## src/rtl/decode_stage.sv

```systemverilog
// decode_stage: classifies incoming ARM-subset instructions, buffers them in a
// small FIFO and evaluates each head entry's condition against the NZCV flags
// as it leaves the stage.
//
// Handshake: a transfer happens on a rising edge where valid and ready are both
// high. in_ready depends only on the registered count. out_valid and the head
// fields depend only on registered state. out_exec can follow flag_nzcv
// combinationally when FLAG_FWD=1. A producer must hold its payload stable
// while valid is high and ready is low.
module decode_stage #(
  parameter int BUF_DEPTH  = 2,
  parameter int REG_ADDR_W = 4,
  parameter bit FLAG_FWD   = 1'b1
) (
  input  logic                  clk,
  input  logic                  rst,
  input  logic                  in_valid,
  output logic                  in_ready,
  input  logic [31:0]           in_inst,
  input  logic [31:0]           in_pc,
  input  logic                  flush,
  input  logic                  flag_we,
  input  logic [3:0]            flag_nzcv,
  output logic                  out_valid,
  input  logic                  out_ready,
  output logic [31:0]           out_pc,
  output logic [REG_ADDR_W-1:0] out_rd,
  output logic [REG_ADDR_W-1:0] out_rn,
  output logic [REG_ADDR_W-1:0] out_rm,
  output logic [2:0]            out_class,
  output logic                  out_load,
  output logic                  out_write_en,
  output logic                  out_exec,
  output logic [23:0]           out_imm24,
  output logic [3:0]            flags
);

  localparam int PTR_W = (BUF_DEPTH > 1) ? $clog2(BUF_DEPTH) : 1;
  localparam int CNT_W = PTR_W + 1;
  localparam logic [CNT_W-1:0] FULL_CNT = CNT_W'(BUF_DEPTH);

  // FIFO storage, one array per stored field
  logic [31:0]           r_pc    [BUF_DEPTH];
  logic [3:0]            r_cond  [BUF_DEPTH];
  logic [REG_ADDR_W-1:0] r_rd    [BUF_DEPTH];
  logic [REG_ADDR_W-1:0] r_rn    [BUF_DEPTH];
  logic [REG_ADDR_W-1:0] r_rm    [BUF_DEPTH];
  logic [2:0]            r_class [BUF_DEPTH];
  logic                  r_load  [BUF_DEPTH];
  logic                  r_we    [BUF_DEPTH];
  logic [23:0]           r_imm   [BUF_DEPTH];

  logic [PTR_W-1:0] r_wr_ptr;
  logic [PTR_W-1:0] r_rd_ptr;
  logic [CNT_W-1:0] r_count;
  logic [3:0]       r_flags;

  logic                  w_push;
  logic                  w_pop;
  logic [2:0]            w_class;
  logic                  w_load;
  logic                  w_we;
  logic [REG_ADDR_W-1:0] w_rd;
  logic [3:0]            w_eff;
  logic [3:0]            w_cond;
  logic                  w_n, w_z, w_c, w_v;

  assign in_ready  = (r_count != FULL_CNT);
  assign out_valid = (r_count != '0);
  // flush wins: nothing enters or leaves the queue on a flushing edge
  assign w_push    = in_valid & in_ready & ~flush;
  assign w_pop     = out_valid & out_ready & ~flush;

  // Classify and decode the incoming word before it is stored
  always_comb begin
    w_class = 3'b000;
    w_load  = 1'b0;
    w_we    = 1'b0;
    w_rd    = REG_ADDR_W'(in_inst[15:12]);
    case (in_inst[27:25])
      3'b000, 3'b001: begin
        w_class = 3'b001;
        // TST/TEQ/CMP/CMN only set flags
        w_we    = ~((in_inst[24:23] == 2'b10) & in_inst[20]);
      end
      3'b010, 3'b011: begin
        w_class = 3'b010;
        w_load  = in_inst[20];
        w_we    = in_inst[20];
      end
      3'b101: begin
        w_class = 3'b100;
        w_we    = in_inst[24];
        if (in_inst[24]) begin
          w_rd = REG_ADDR_W'(4'd14);
        end
      end
      default: begin
        w_class = 3'b000;
      end
    endcase
  end

  // Pointer and occupancy bookkeeping; flush returns to the reset state
  always_ff @(posedge clk or posedge rst) begin
    if (rst) begin
      r_wr_ptr <= '0;
      r_rd_ptr <= '0;
      r_count  <= '0;
    end else if (flush) begin
      r_wr_ptr <= '0;
      r_rd_ptr <= '0;
      r_count  <= '0;
    end else begin
      if (w_push) r_wr_ptr <= r_wr_ptr + PTR_W'(1);
      if (w_pop)  r_rd_ptr <= r_rd_ptr + PTR_W'(1);
      case ({w_push, w_pop})
        2'b10:   r_count <= r_count + CNT_W'(1);
        2'b01:   r_count <= r_count - CNT_W'(1);
        default: r_count <= r_count;
      endcase
    end
  end

  // Write decoded entry at the tail; storage is zeroed on reset
  always_ff @(posedge clk or posedge rst) begin
    if (rst) begin
      for (int i = 0; i < BUF_DEPTH; i++) begin
        r_pc[i]    <= '0;
        r_cond[i]  <= '0;
        r_rd[i]    <= '0;
        r_rn[i]    <= '0;
        r_rm[i]    <= '0;
        r_class[i] <= '0;
        r_load[i]  <= 1'b0;
        r_we[i]    <= 1'b0;
        r_imm[i]   <= '0;
      end
    end else if (w_push) begin
      r_pc[r_wr_ptr]    <= in_pc;
      r_cond[r_wr_ptr]  <= in_inst[31:28];
      r_rd[r_wr_ptr]    <= w_rd;
      r_rn[r_wr_ptr]    <= REG_ADDR_W'(in_inst[19:16]);
      r_rm[r_wr_ptr]    <= REG_ADDR_W'(in_inst[3:0]);
      r_class[r_wr_ptr] <= w_class;
      r_load[r_wr_ptr]  <= w_load;
      r_we[r_wr_ptr]    <= w_we;
      r_imm[r_wr_ptr]   <= in_inst[23:0];
    end
  end

  // NZCV register; flush deliberately leaves it alone
  always_ff @(posedge clk or posedge rst) begin
    if (rst) begin
      r_flags <= 4'b0000;
    end else if (flag_we) begin
      r_flags <= flag_nzcv;
    end
  end

  assign flags        = r_flags;
  assign out_pc       = r_pc[r_rd_ptr];
  assign out_rd       = r_rd[r_rd_ptr];
  assign out_rn       = r_rn[r_rd_ptr];
  assign out_rm       = r_rm[r_rd_ptr];
  assign out_class    = r_class[r_rd_ptr];
  assign out_load     = r_load[r_rd_ptr];
  assign out_write_en = r_we[r_rd_ptr];
  assign out_imm24    = r_imm[r_rd_ptr];
  assign w_cond       = r_cond[r_rd_ptr];

  assign w_eff = (FLAG_FWD && flag_we) ? flag_nzcv : r_flags;
  assign w_n   = w_eff[3];
  assign w_z   = w_eff[2];
  assign w_c   = w_eff[1];
  assign w_v   = w_eff[0];

  // Condition check of the head entry against the effective flags
  always_comb begin
    out_exec = 1'b0;
    case (w_cond)
      4'h0: out_exec = w_z;
      4'h1: out_exec = ~w_z;
      4'h2: out_exec = w_c;
      4'h3: out_exec = ~w_c;
      4'h4: out_exec = w_n;
      4'h5: out_exec = ~w_n;
      4'h6: out_exec = w_v;
      4'h7: out_exec = ~w_v;
      4'h8: out_exec = w_c & ~w_z;
      4'h9: out_exec = ~w_c | w_z;
      4'hA: out_exec = (w_n == w_v);
      4'hB: out_exec = (w_n != w_v);
      4'hC: out_exec = ~w_z & (w_n == w_v);
      4'hD: out_exec = w_z | (w_n != w_v);
      4'hE: out_exec = 1'b1;
      default: out_exec = 1'b0;
    endcase
  end

endmodule

```

## config.mk

```make
export PLATFORM = asap7
export DESIGN_NAME = decode_stage
export DESIGN_NICKNAME = d
export VERILOG_FILES = /design/src/rtl/decode_stage.sv
export SDC_FILE = /design/constraint.sdc
export NUM_CORES = 1
export LEC_CHECK = 0
export BUFFER_PORTS_ARGS = -buffer_cell BUFx3_ASAP7_75t_R
export CORE_UTILIZATION = 50
export CORNER = TC
export CTS_CLUSTER_DIAMETER = 30
export DETAILED_ROUTE_END_ITERATION = 10
export PLACE_DENSITY_LB_ADDON = 0.3
export SLEW_MARGIN = 0
export SYNTH_ARGS = -nofsm -noshare
export SYNTH_HDL_FRONTEND = slang
export SYNTH_SLANG_ARGS = --single-unit
```

## constraint.sdc

```tcl
# times in ps, capacitances in fF
create_clock -name clk -period 510 [get_ports clk]
set_clock_uncertainty 15 [all_clocks]
set_input_delay 51 -clock clk [delete_from_list [all_inputs] [get_ports clk]]
set_output_delay 51 -clock clk [all_outputs]
set_load 1 [all_outputs]
```

# --- Yosys cells after proc, flatten, opt, wreduce, memory -nomap -nowiden ---
# Index checks and enable logic that the tools add are counted.
totals:
  wordCells: 138
  output_inout_bits: 80
  reg_bits: 162
op_classes:
  reduce_logical: 9
  addsub: 4
  n_mux: 59
  magnitude_cmp: 3
  n_eq_ne: 24
  bitwise_logic: 17
op_table:
  columns: ["cell", "n"]
  rows:
  - ["32-bit 2-to-1 mux", 4]
  - ["24-bit 2-to-1 mux", 4]
  - ["64-bit bitwise mux", 1]
  - ["4-bit 2-to-1 mux", 16]
  - ["48-bit bitwise mux", 1]
  - ["8-bit bitwise mux", 4]
  - ["32-bit demux with 1-bit select", 1]
  - ["4-bit equality test (second input constant)", 7]
  - ["24-bit demux with 1-bit select", 1]
  - ["4-bit by 3-bit equality test with 1-bit output (second input constant)", 4]
  - ["1-bit one-hot mux with 15 select lines", 1]
  - ["1-bit 2-to-1 mux", 12]
  - ["3-bit 2-to-1 mux", 4]
  - ["3-bit one-hot mux with 3 select lines", 1]
  - ["4-bit by 2-bit equality test with 1-bit output (second input constant)", 2]
  - ["1-bit AND", 7]
  - ["6-bit bitwise mux", 1]
  - ["3-bit by 2-bit equality test with 1-bit output (second input constant)", 2]
  - ["1-bit inverter", 6]
  - ["2-bit nonzero test", 3]
  - ["2-bit bitwise mux", 2]
  - ["4-bit demux with 1-bit select", 1]
  - ["2-bit equality test (second input constant)", 2]
  - ["4-bit by 1-bit equality test with 1-bit output (second input constant)", 1]
  - ["other kinds (23)", 28]

# --- Depth between registers and ports, before layout ---
# Gate-level depths: netlist of the first run.
logic_depth:
  word_depth: 6
  depth_mapped: 9

# --- Worst setup path before layout of the first run ---
# Ideal clock, no wire load.
synth_path:
  path_kind: "register to output"
  start: "register r_rd_ptr"
  end: "output out_exec"
  t_required_ps: 444.0
  stages_incl_launch_ff: 7
  arrival_ps: 242.9
  setup_slack_ps: 201.1
  path_cell_list: "DFFASRHQNx1 > BUFx3 > AND2x2 > AO21x1 > AND3x1 > AO221x1 > OR4x1"
synth_between:
  elab_chain_cells: 6
synth_lines:
  columns: ["item", "line", "rtl"]
  rows:
  - ["start: declaration", "54", "logic [PTR_W-1:0] r_rd_ptr;"]
  - ["start signal: assignment", "116", "if (w_pop) r_rd_ptr <= r_rd_ptr + PTR_W'(1);"]
  - ["1-bit inverter with 2-bit output (not written as such) *", "170", "assign w_cond = r_cond[r_rd_ptr];"]
  - ["4-bit 2-to-1 mux (not written as such) * (3 in series)", "170", null]
  - ["4-bit equality test (tied with other cells)", "181", "case (w_cond)"]
  - ["1-bit one-hot mux with 15 select lines *", "181", null]
  - ["end: declaration", "33", "output logic out_exec,"]
# Mark *: on every way between the ends. The rest lies on a longest branch, timed or not. The select of a mux whose other input is x is not followed.

# --- Worst setup path after layout of the first run ---
# Ends and elaborated chain as after synthesis.

==> flow_metrics.env, run 1 <==
export IMPL_outcome="complete, no violations"
export IMPL_clock_tree_htree_level_count=4
export IMPL_timing_critical_path_max_delay_family="flip-flops"
export IMPL_placement_io_buffers=153
export IMPL_top_layer="M5"
export IMPL_critPathSlowestCell="DFFASRHQNx1_ASAP7_75t_R"
export IMPL_cts_setup_buffers=0
export IMPL_crit_arrival_ps=368
export IMPL_ys_warns=1
export IMPL_start_kind="flop"
export IMPL_worst_pin_slew_ps=241
export IMPL_holdCritPathClass="in -> reg"
export IMPL_peak_supply_drop_v=0.00343
export IMPL_power_share_sequential=0.409
export IMPL_layout_cell_share_with_drive_strength_beyond_1=0.490
export IMPL_cts_made_buffers=17
export IMPL_hpwl_mm=1.34
export IMPL_finish_net_count=1207
export IMPL_fmax_ghz=2.31
export IMPL_setup_tns_ps=0
export IMPL_critical_path_cell_count=6
export IMPL_m4WireLength_um=220
export IMPL_grt_start_max_net_pins=86
export IMPL_ctsLongestPathBuffers=2
export IMPL_grt_pass1_vias=7481
export IMPL_tritoncts="done"
export IMPL_sequential_cell_area_um2=55.3
export IMPL_critical_path_max_stage_delay_ps=90
export IMPL_post_layout_nonfiller_instances=1252
export IMPL_cp_startpoint="r_rd_ptr$_DFFE_PP0P_"
export IMPL_finalHoldViolations=0
export IMPL_place_worst_setup_slack_ps=164
export IMPL_finalMaxSlewViolations=0
export IMPL_vias_per_cell=6.34
export IMPL_cts_root_buffer="BUFx4_ASAP7_75t_R"
export IMPL_asyncSetResetFlopFracSynth=1.00
export IMPL_netlist_top_cell_by_area="DFFASRHQNx1_ASAP7_75t_R"
export IMPL_crit_type="reg -> out"
export IMPL_ys_ff_latch=146
export IMPL_die_y_extent_um=16.8
export IMPL_area_growth_synth_to_final_pct=30.5
export IMPL_yosysUniqueCellTypes=28
export IMPL_detailroute_wirelength_m3_mm=1.05
export IMPL_final_setup_viol_count=0
export IMPL_detailed_place_area_um2=128
export IMPL_horiz_die_dim_um=16.8
export IMPL_place_inst=1077
export IMPL_critPathMaxFanout=10
export IMPL_post_synth_instance_area_um2=110
export IMPL_tritoncts_num_sinks=146
export IMPL_initial_core_util=0.509
export IMPL_die_area_um2=283
export IMPL_totalWireLength_mm=2.13
export IMPL_detail_route_wirelength_m2_um=791
export IMPL_netlist_top_cells_area="DFFASRHQNx1_ASAP7_75t_R, OA21x2_ASAP7_75t_R, NAND2x1_ASAP7_75t_R"
export IMPL_final_weighted_congestion_in_routability_driven_placement=0.554
export IMPL_route_detailed_wl_per_inst_um=1.70
export IMPL_clock_latency_ps=82
export IMPL_internal_power_uw=860
export IMPL_ys_top_cells_by_count="DFFASRHQNx1_ASAP7_75t_R, OA21x2_ASAP7_75t_R, NAND2x1_ASAP7_75t_R"
export IMPL_yosysTopAreaCellShare=0.504
export IMPL_worstSetupEndpointType="primary output"
export IMPL_diodes=0
export IMPL_startpoint_of_the_most_critical_register_to_register_path="r_count[0]$_DFFE_PP0P_"
export IMPL_multiInputGateArea_um2=47.1
export IMPL_worst_slew_margin_rel=0.246
export IMPL_yosysSeqAreaShare=0.504
export IMPL_rsz0062_at_grt="false"
export IMPL_final_critical_path_setup_slack_ps=76.5
export IMPL_rrSetupSlack_ps=145
export IMPL_dr_first_iter_drc_count=156
export IMPL_synth_main_ff_cell="DFFASRHQNx1_ASAP7_75t_R"
export IMPL_final_cell_area_um2=143
export IMPL_syn_mean_instance_area_um2=0.153
export IMPL_syn_instance_count=718
export IMPL_comb_power_share=0.330
export IMPL_rr_worst_depth=8
export IMPL_finalHoldWorstSlack_ps=3.68
export IMPL_synth_most_common_cell="DFFASRHQNx1_ASAP7_75t_R"
export IMPL_drc=0
export IMPL_dr_total_vias=7935
export IMPL_timing_critical_path_cells="INVx3 > AO21x1 > XNOR2x2 > AO221x1 > OR4x1 > BUFx3"
export IMPL_first_pass_iters=3
export IMPL_num_fill_cells=1089
export IMPL_power_per_cell_area_nw_per_um2=8490
export IMPL_power_clock_fraction=0.262
export IMPL_grt_first_pass_wirelength_mm=3.55
export IMPL_worst_path_buf_inv=2
export IMPL_crit_path_end="out_exec"
export IMPL_worst_endpoint_required_ps=444
export IMPL_clk_pin_slew_ps=15
export IMPL_rows=54
export IMPL_reg2reg_to="r_class[0]$_DFFE_PP0P_"
export IMPL_design_portCount=154
export IMPL_finalCritPeriodShare=0.850
export IMPL_cap_violations=0
export IMPL_finalCriticalPeriod_ps=434
export IMPL_switching_power_uw=358
export IMPL_power_static_leakage_uw=0.104
export IMPL_grtUsageTotal=0.0941
export IMPL_remaining_antenna_violation_count_after_routing=0
export IMPL_switching_part_of_the_total_power=0.294
export IMPL_globalRouteOverflowTotal=0
export IMPL_core_um2=216
## power groups by stage
stage	registers, uW	logic (uW)	clock network (uW)
final	498	402	318
after global placement	503	380	0
after detailed placement	504	382	0
after floorplan	499	297	0
after CTS	498	403	322
after global routing	503	423	334
## how the worst min path moves through the flow
stage	startpoint	endpoint	slack, ps	depth (start not counted)
floorplan	flush	r_count[1]$_DFFE_PP0P_	31	1
global placement	r_class[3]$_DFFE_PP0P_	r_class[3]$_DFFE_PP0P_	41	1
detailed placement	r_class[3]$_DFFE_PP0P_	r_class[3]$_DFFE_PP0P_	42	1
CTS	flag_we	flags[3]$_DFF_PP0_	0.6	3
global route	flush	r_rd_ptr$_DFFE_PP0P_	1	4
finish	in_valid	r_count[1]$_DFFE_PP0P_	4	4
## per-layer routing
metal  GRT usage  up-vias
M2         0.218     4353
M5        0.0262        0
M1             -     3022
M4        0.0330       88
M3         0.186      472
M7             0        -
M6             0        0
## worst min-delay path, stage by stage
cell and delay, ps:
BUFx3_ASAP7_75t_R 17, AO21x1_ASAP7_75t_R 20, AOI21x1_ASAP7_75t_R 9, BUFx2_ASAP7_75t_R 18
## state kept, by name (all words and copies together) (netlist names)
name and flops:
r_load 2, r_imm 36, r_count 2, r_class 6
r_rd_ptr 1, r_pc 64, r_wr_ptr 1, r_rd 8
r_rn 6, r_rm 6, r_cond 8, r_we 2
flags 4
## area by class of cell
class                      count  share of cell area
tap                          108              0.0220
clock buffer                  24              0.0319
multi-input combinational    485               0.328
sequential                   146               0.386
tie                          146              0.0445
inverter                      30             0.00976
clock inverter                 6             0.00366
timing repair buffer         307               0.174
## repair_timing
item                                   4_1_cts  5_1_grt
gates resized for setup                      0        0
hold buffers                               143        2
endpoints found under the hold margin      175        5
## per-stage QoR
| step | util | total power [uW] |
|---|---|---|
| final | 0.665 | 1220 |
| after global routing | 0.665 | 1260 |
| after CTS | 0.664 | 1220 |
| after detailed placement | 0.592 | 886 |
| after global placement | 0.592 | 883 |
| after floorplan | - | 796 |
## logic make-up (layout without fill, tap and decap cells)
family / Yosys count / after routing / synth area share
and+or+nand+nor: 250 / 250 / 0.201
DFF: 146 / 146 / 0.504
xor gates and xnor gates: 5 / 5 / 0.00756
other: 1 / 146 / 0.000398
buffers and inverters: 86 / 367 / 0.0670
AOI/OAI and AO/OA: 230 / 230 / 0.221
## cells in the final DEF (no fill, tap or decap), types with 2 or more instances in the layout
cell type,count
INVx1_ASAP7_75t_R,27
OAI21x1_ASAP7_75t_R,2
TIEHIx1_ASAP7_75t_R,146
BUFx10_ASAP7_75t_R,19
DFFASRHQNx1_ASAP7_75t_R,146
INVx3_ASAP7_75t_R,3
INVx4_ASAP7_75t_R,3
AO221x1_ASAP7_75t_R,2
NAND2x1_ASAP7_75t_R,127
AOI21x1_ASAP7_75t_R,66
OA21x2_ASAP7_75t_R,134
INVx5_ASAP7_75t_R,2
BUFx8_ASAP7_75t_R,3
AO21x1_ASAP7_75t_R,24
AO32x1_ASAP7_75t_R,2
BUFx6f_ASAP7_75t_R,3
AND3x1_ASAP7_75t_R,9
XNOR2x2_ASAP7_75t_R,3
AND2x2_ASAP7_75t_R,74
OR3x1_ASAP7_75t_R,11
OR2x2_ASAP7_75t_R,7
BUFx2_ASAP7_75t_R,146
NOR2x1_ASAP7_75t_R,17
BUFx3_ASAP7_75t_R,159
NAND2x2_ASAP7_75t_R,2
No activity file was read; power rests on OpenSTA's default activity.
==> inputs of run 2 (changes only) <==
--- a/config.mk
+++ b/config.mk
@@ -5,12 +5,13 @@
 export SDC_FILE = /design/constraint.sdc
 export NUM_CORES = 1
 export LEC_CHECK = 0
+export ABC_AREA = 0
 export BUFFER_PORTS_ARGS = -buffer_cell BUFx3_ASAP7_75t_R
-export CORE_UTILIZATION = 50
+export CORE_UTILIZATION = 55
 export CORNER = TC
 export CTS_CLUSTER_DIAMETER = 30
 export DETAILED_ROUTE_END_ITERATION = 10
-export PLACE_DENSITY_LB_ADDON = 0.3
+export PLACE_DENSITY_LB_ADDON = 0.08
 export SLEW_MARGIN = 0
 export SYNTH_ARGS = -nofsm -noshare
 export SYNTH_HDL_FRONTEND = slang
==> run 2 against run 1 <==
  * The run now ends with negative hold slack unresolved
  * Highest routed layer unchanged
  * Global-route usage is 0.62 points higher
  * Hold slack worse by 7.9 ps
  * Largest cell class unchanged
  * Critical path type unchanged
  * Sequential share of layout area is 0.12 points higher
  * First-iteration DRC count is 40% higher
  * Design area down 0.31%
  * Sequential cell count did not move
  * Die area shrank 8.0%
  * Setup slack worse by 14 ps
==> flow_metrics.env, run 2 (same netlist as run 1, synthesis figures left out) <==
export IMPL_drc=0
export IMPL_start_kind="flop"
export IMPL_crit_arrival_ps=381
export IMPL_totalWireLength_mm=2.10
export IMPL_first_pass_iters=4
export IMPL_failed_checks="negative hold slack"
export IMPL_power_static_leakage_uw=0.103
export IMPL_peak_supply_drop_v=0.00250
export IMPL_worst_slew_margin_rel=0.116
export IMPL_design_portCount=154
export IMPL_die_y_extent_um=16.1
export IMPL_registers_top_by_ff_count="r_pc"
export IMPL_layout_cells_most_common="BUFx3_ASAP7_75t_R"
export IMPL_cap_violations=0
export IMPL_grtUsageTotal=0.100
export IMPL_grt_start_max_net_pins=124
export IMPL_finalHoldWorstSlack_ps=-4.20
export IMPL_grt_pass1_vias=7540
export IMPL_worst_endpoint_required_ps=444
export IMPL_final_setup_viol_count=0
export IMPL_crit_type="reg -> out"
export IMPL_setup_tns_ps=0
export IMPL_hpwl_mm=1.33
export IMPL_largest_register_ffs=64
export IMPL_layout_cell_share_with_drive_strength_beyond_1=0.490
export IMPL_cp_startpoint="r_rd_ptr$_DFFE_PP0P_"
export IMPL_diodes=0
export IMPL_rsz0062_at_grt="false"
export IMPL_finalCriticalPeriod_ps=447
export IMPL_finalCritPeriodShare=0.877
export IMPL_clk_pin_slew_ps=16
export IMPL_horiz_die_dim_um=16.1
export IMPL_reg2reg_to="r_class[0]$_DFFE_PP0P_"
export IMPL_layout_top_registers="r_pc (64), r_imm (36)"
export IMPL_finalHoldViolations=9
export IMPL_tritoncts="done"
export IMPL_mostFrequentLayoutCells="BUFx3_ASAP7_75t_R, DFFASRHQNx1_ASAP7_75t_R, TIEHIx1_ASAP7_75t_R"
export IMPL_placement_io_buffers=153
export IMPL_fmax_ghz=2.24
export IMPL_dr_total_vias=7827
export IMPL_die_area_um2=260
export IMPL_finalMaxSlewViolations=0
export IMPL_critPathMaxFanout=15
export IMPL_rrSetupSlack_ps=148
export IMPL_final_weighted_congestion_in_routability_driven_placement=0.545
export IMPL_cts_root_buffer="BUFx4_ASAP7_75t_R"
export IMPL_core_um2=198
export IMPL_rows=52
export IMPL_clock_latency_ps=83
export IMPL_finish_net_count=1206
export IMPL_cts_setup_buffers=0
export IMPL_initial_core_util=0.555
export IMPL_area_growth_synth_to_final_pct=30.1
export IMPL_worstSetupEndpointType="primary output"
export IMPL_fin_util=0.723
export IMPL_remaining_antenna_violation_count_after_routing=0
export IMPL_dr_first_iter_drc_count=218
export IMPL_power_per_cell_area_nw_per_um2=8390
export IMPL_cts_made_buffers=17
export IMPL_outcome="finished with violations"
export IMPL_holdCritPathClass="in -> async"
export IMPL_globalRouteOverflowTotal=0
export IMPL_route_detailed_wl_per_inst_um=1.68
export IMPL_vias_per_cell=6.27
export IMPL_rr_worst_depth=8
export IMPL_post_cts_resize_count=0
export IMPL_ctsLongestPathBuffers=2
export IMPL_worst_pin_slew_ps=283
export IMPL_startpoint_of_the_most_critical_register_to_register_path="r_count[0]$_DFFE_PP0P_"
export IMPL_tritoncts_num_sinks=146
export IMPL_grt_first_pass_wirelength_mm=3.47
export IMPL_clock_tree_htree_level_count=4
-- run 2: cell count changes in the layout (fill, tap and decap cells not counted) --
cell	before	now
BUFx6f_ASAP7_75t_R	3	2
BUFx2_ASAP7_75t_R	146	145
INVx5_ASAP7_75t_R	2	3
BUFx10_ASAP7_75t_R	19	18
BUFx8_ASAP7_75t_R	3	1
INVx6_ASAP7_75t_R	0	1
INVx3_ASAP7_75t_R	3	5
INVx4_ASAP7_75t_R	3	4
-- run 2: area by class of cell --
cell class	count	area [um2]
sequential	146	55.3
fill	1043	54.9
multi-input combinational	485	47.1
timing repair buffer	306	24.9
tie	146	6.39
clock buffer	20	3.82
tap	104	3.03
inverter	30	1.40
clock inverter	11	0.977
-- run 2: worst max-delay path: stages, from the launching register on --
cell	delay (ps)
DFFASRHQNx1_ASAP7_75t_R	90
INVx3_ASAP7_75t_R	44
AO21x1_ASAP7_75t_R	38
XNOR2x2_ASAP7_75t_R	41
AO221x1_ASAP7_75t_R	29
OR4x1_ASAP7_75t_R	37
BUFx3_ASAP7_75t_R	19
-- run 2: what timing repair did --
item / 4_1_cts / 5_1_grt
endpoints found under the hold margin: 152 / 0
setup endpoints to repair: 0 / 0
hold buffers: 144 / 0
-- run 2: metal layers --
layer / track usage / wire length (um) / vias up
M1: - / - / 3022
M2: 0.228 / 798 / 4284
M3: 0.199 / 1030 / 424
M4: 0.0353 / 187 / 97
M5: 0.0329 / 87 / 0
M6: 0 / 0 / 0
M7: 0 / 0 / -
-- run 2: report_power, final --
group	internal, uW	switching, uW
combinational	242	159
sequential	429	68.3
clock	164	137
total	835	365
-- run 2: through the flow --
| stage | setup slack (ps) | total power, uW | instances | area, um2 |
|---|---|---|---|---|
| global route | 47.6 | 1240 | 1248 | 143 |
| global placement | 150 | 884 | 1073 | 128 |
| floorplan | 48.6 | 796 | 863 | 116 |
| detailed placement | 148 | 886 | 1073 | 128 |
| finish | 62.6 | 1200 | 1248 | 143 |
| CTS | 58.4 | 1210 | 1248 | 143 |
-- run 2: worst max path at each step --
| stage | endpoint | cells after the start |
|---|---|---|
| 4_1_cts | out_exec | 6 |
| 6_report | out_exec | 6 |
| 5_1_grt | out_exec | 6 |
| 2_1_floorplan | flags[0]$_DFF_PP0_ | 1 |
| 3_3_place_gp | out_exec | 6 |
| 3_5_place_dp | out_exec | 6 |
==> inputs of run 3 (changes only) <==
--- a/config.mk
+++ b/config.mk
@@ -11,7 +11,9 @@
 export CORNER = TC
 export CTS_CLUSTER_DIAMETER = 30
 export DETAILED_ROUTE_END_ITERATION = 10
+export GPL_TIMING_DRIVEN = 0
 export PLACE_DENSITY_LB_ADDON = 0.08
+export RECOVER_POWER = 100
 export SLEW_MARGIN = 0
 export SYNTH_ARGS = -nofsm -noshare
 export SYNTH_HDL_FRONTEND = slang
==> run 3 against run 2 <==
  * The flow finishes with violations (max-slew violations)
  * Die area stayed put
  * Count of clock-buffer cells in the layout is 1 higher
  * First-iteration DRC count is 54% lower
  * Via count is 5.0% higher
  * Fmax is 2.2% lower
  * Core utilization is 1.1 points higher
  * Sequential share of layout area is 0.60 points lower
  * Final cell count is 4.0% higher
  * Largest cell class unchanged
==> flow_metrics.env, run 3 (same netlist as run 1, synthesis figures left out) <==
export IMPL_placement_io_buffers=152
export IMPL_rsz0062_at_grt="false"
export IMPL_power_static_leakage_uw=0.105
export IMPL_first_pass_iters=2
export IMPL_cp_common_cell="BUFx2_ASAP7_75t_R"
export IMPL_drc=0
export IMPL_clk_pin_slew_ps=16
export IMPL_groute_layer_m4_usage=0.0354
export IMPL_route_detailed_wl_per_inst_um=1.79
export IMPL_finalCriticalPeriod_ps=458
export IMPL_worstSetupEndpointType="asynchronous set/reset pin"
export IMPL_holdCritPathClass="in -> reg"
export IMPL_core_um2=198
export IMPL_critPathMaxFanout=55
export IMPL_die_y_extent_um=16.1
export IMPL_dr_total_vias=8218
export IMPL_global_route_peak_usage_layer="M2"
export IMPL_finalMaxSlewViolations=50
export IMPL_fmax_ghz=2.19
export IMPL_hpwl_mm=1.59
export IMPL_final_cell_area_um2=145
export IMPL_layout_cells_most_common="BUFx2_ASAP7_75t_R"
export IMPL_dr_first_iter_drc_count=100
export IMPL_horiz_die_dim_um=16.1
export IMPL_worst_pin_slew_ps=401
export IMPL_worst_path_buf_inv=6
export IMPL_design_portCount=154
export IMPL_cts_made_buffers=17
export IMPL_crit_arrival_ps=544
export IMPL_clock_latency_ps=85
export IMPL_diodes=0
export IMPL_crit_type="in -> async"
export IMPL_grt_first_pass_wirelength_mm=3.82
export IMPL_rows=52
export IMPL_largest_register_ffs=64
export IMPL_area_growth_synth_to_final_pct=32.2
export IMPL_grt_start_max_net_pins=56
export IMPL_initial_core_util=0.555
export IMPL_worst_slew_margin_rel=-0.253
export IMPL_vias_per_cell=6.33
export IMPL_post_layout_nonfiller_instances=1298
export IMPL_place_inst=1121
export IMPL_final_setup_viol_count=0
export IMPL_finalCritPeriodShare=0.897
export IMPL_layout_cell_share_with_drive_strength_beyond_1=0.508
export IMPL_cap_violations=0
export IMPL_gr_usage_m3=0.228
export IMPL_timing_critical_path_cells="BUFx2 > BUFx2 > BUFx2 > INVx1 > BUFx2 > BUFx3"
export IMPL_die_area_um2=260
export IMPL_grtUsageTotal=0.113
export IMPL_remaining_antenna_violation_count_after_routing=0
export IMPL_finalHoldViolations=0
export IMPL_ctsLongestPathBuffers=2
export IMPL_critPathSlowestCell="INVx1_ASAP7_75t_R"
export IMPL_tritoncts="done"
export IMPL_final_weighted_congestion_in_routability_driven_placement=0.562
export IMPL_peak_supply_drop_v=0.00264
export IMPL_critical_path_max_stage_delay_ps=168
export IMPL_layout_top_registers="r_pc (64), r_imm (36)"
export IMPL_grt_pass1_vias=7927
export IMPL_start_kind="input port"
export IMPL_failed_checks="max-slew violations"
export IMPL_cts_root_buffer="BUFx4_ASAP7_75t_R"
export IMPL_tritoncts_num_sinks=146
export IMPL_outcome="finished with violations"
export IMPL_worst_endpoint_required_ps=596
export IMPL_power_per_cell_area_nw_per_um2=8260
export IMPL_timing_critical_path_max_delay_family="buffers and inverters"
export IMPL_detailed_place_area_um2=133
export IMPL_m2_usage=0.257
export IMPL_totalWireLength_mm=2.32
export IMPL_registers_top_by_ff_count="r_pc"
export IMPL_clock_tree_htree_level_count=4
export IMPL_fin_util=0.734
export IMPL_finish_net_count=1255
export IMPL_mostFrequentLayoutCells="BUFx2_ASAP7_75t_R, DFFASRHQNx1_ASAP7_75t_R, TIEHIx1_ASAP7_75t_R"
export IMPL_globalRouteOverflowTotal=0
## run 3: cell types whose count changed in the layout (fill, tap and decap cells not counted), sizes merged
cell | previous run | this run
BUF | 326 | 376
## run 3: power by group
| group | total (uW) | internal, uW | leakage [uW] | switching [uW] |
|---|---|---|---|---|
| registers | 497 | 430 | 0.0273 | 67.6 |
| clock network | 304 | 166 | 0.00684 | 138 |
| logic | 399 | 234 | 0.0708 | 164 |
| total | 1200 | 830 | 0.105 | 370 |
## run 3: tightest hold or removal path, delay by kind of cell
family          cells  cell delay (ps)
compound gates      1               20
simple gates        1                8
buf+inv             3               38
## run 3: path summary, 6_finish.rpt
check / start / endpoint / slack [ps] / depth (start not counted)
worst min register to register: r_class[3]$_DFFE_PP0P_ / r_class[3]$_DFFE_PP0P_ / 40 / 1
worst max register to register: r_count[0]$_DFFE_PP0P_ / r_pc[8]$_DFFE_PP0P_ / 156 / 8
worst max-delay path: rst / r_cond[1]$_DFFE_PP0P_ / 52 / 6
min in group asynchronous: rst / r_pc[26]$_DFFE_PP0P_ / 90 / 4
max in group clk: r_rd_ptr$_DFFE_PP0P_ / out_exec / 59 / 8
worst min-delay path: flag_nzcv[2] / flags[2]$_DFF_PP0_ / 4 / 5
## run 3: final cells by class
type	instances	area, um2
clock buffer	21	3.89
clock inverter	11	0.962
tie	146	6.39
buffer	56	4.30
tap	104	3.03
timing repair buffer	299	22.9
inverter	30	1.31
sequential	146	55.3
multi-input combinational	485	47.1
fill	1056	52.7
## run 3: what timing repair did
action | 4_1_cts | 5_1_grt
resized for setup | 0 | 0
hold endpoints to repair | 192 | 0
setup buffers | 0 | 0
hold buffers | 145 | 0
## run 3: per-stage QoR
stage	power [uW]	hold slack, ps	setup slack [ps]	setup TNS (ps)
2_1_floorplan	796	30.6	48.6	0
3_3_place_gp	904	40.9	-71.9	-9252
3_5_place_dp	906	41.6	166	0
4_1_cts	1230	1.98	75.1	0
5_1_grt	1240	1.91	32.9	0
6_report	1200	3.78	52.5	0
## run 3: routing by layer
metal,share of wire,vias to the layer above,wire (um)
M1,-,3120,-
M2,0.37,4543,868
M3,0.50,459,1170
M4,0.087,96,202
M5,0.037,0,86
M6,0,0,0
M7,0,-,0
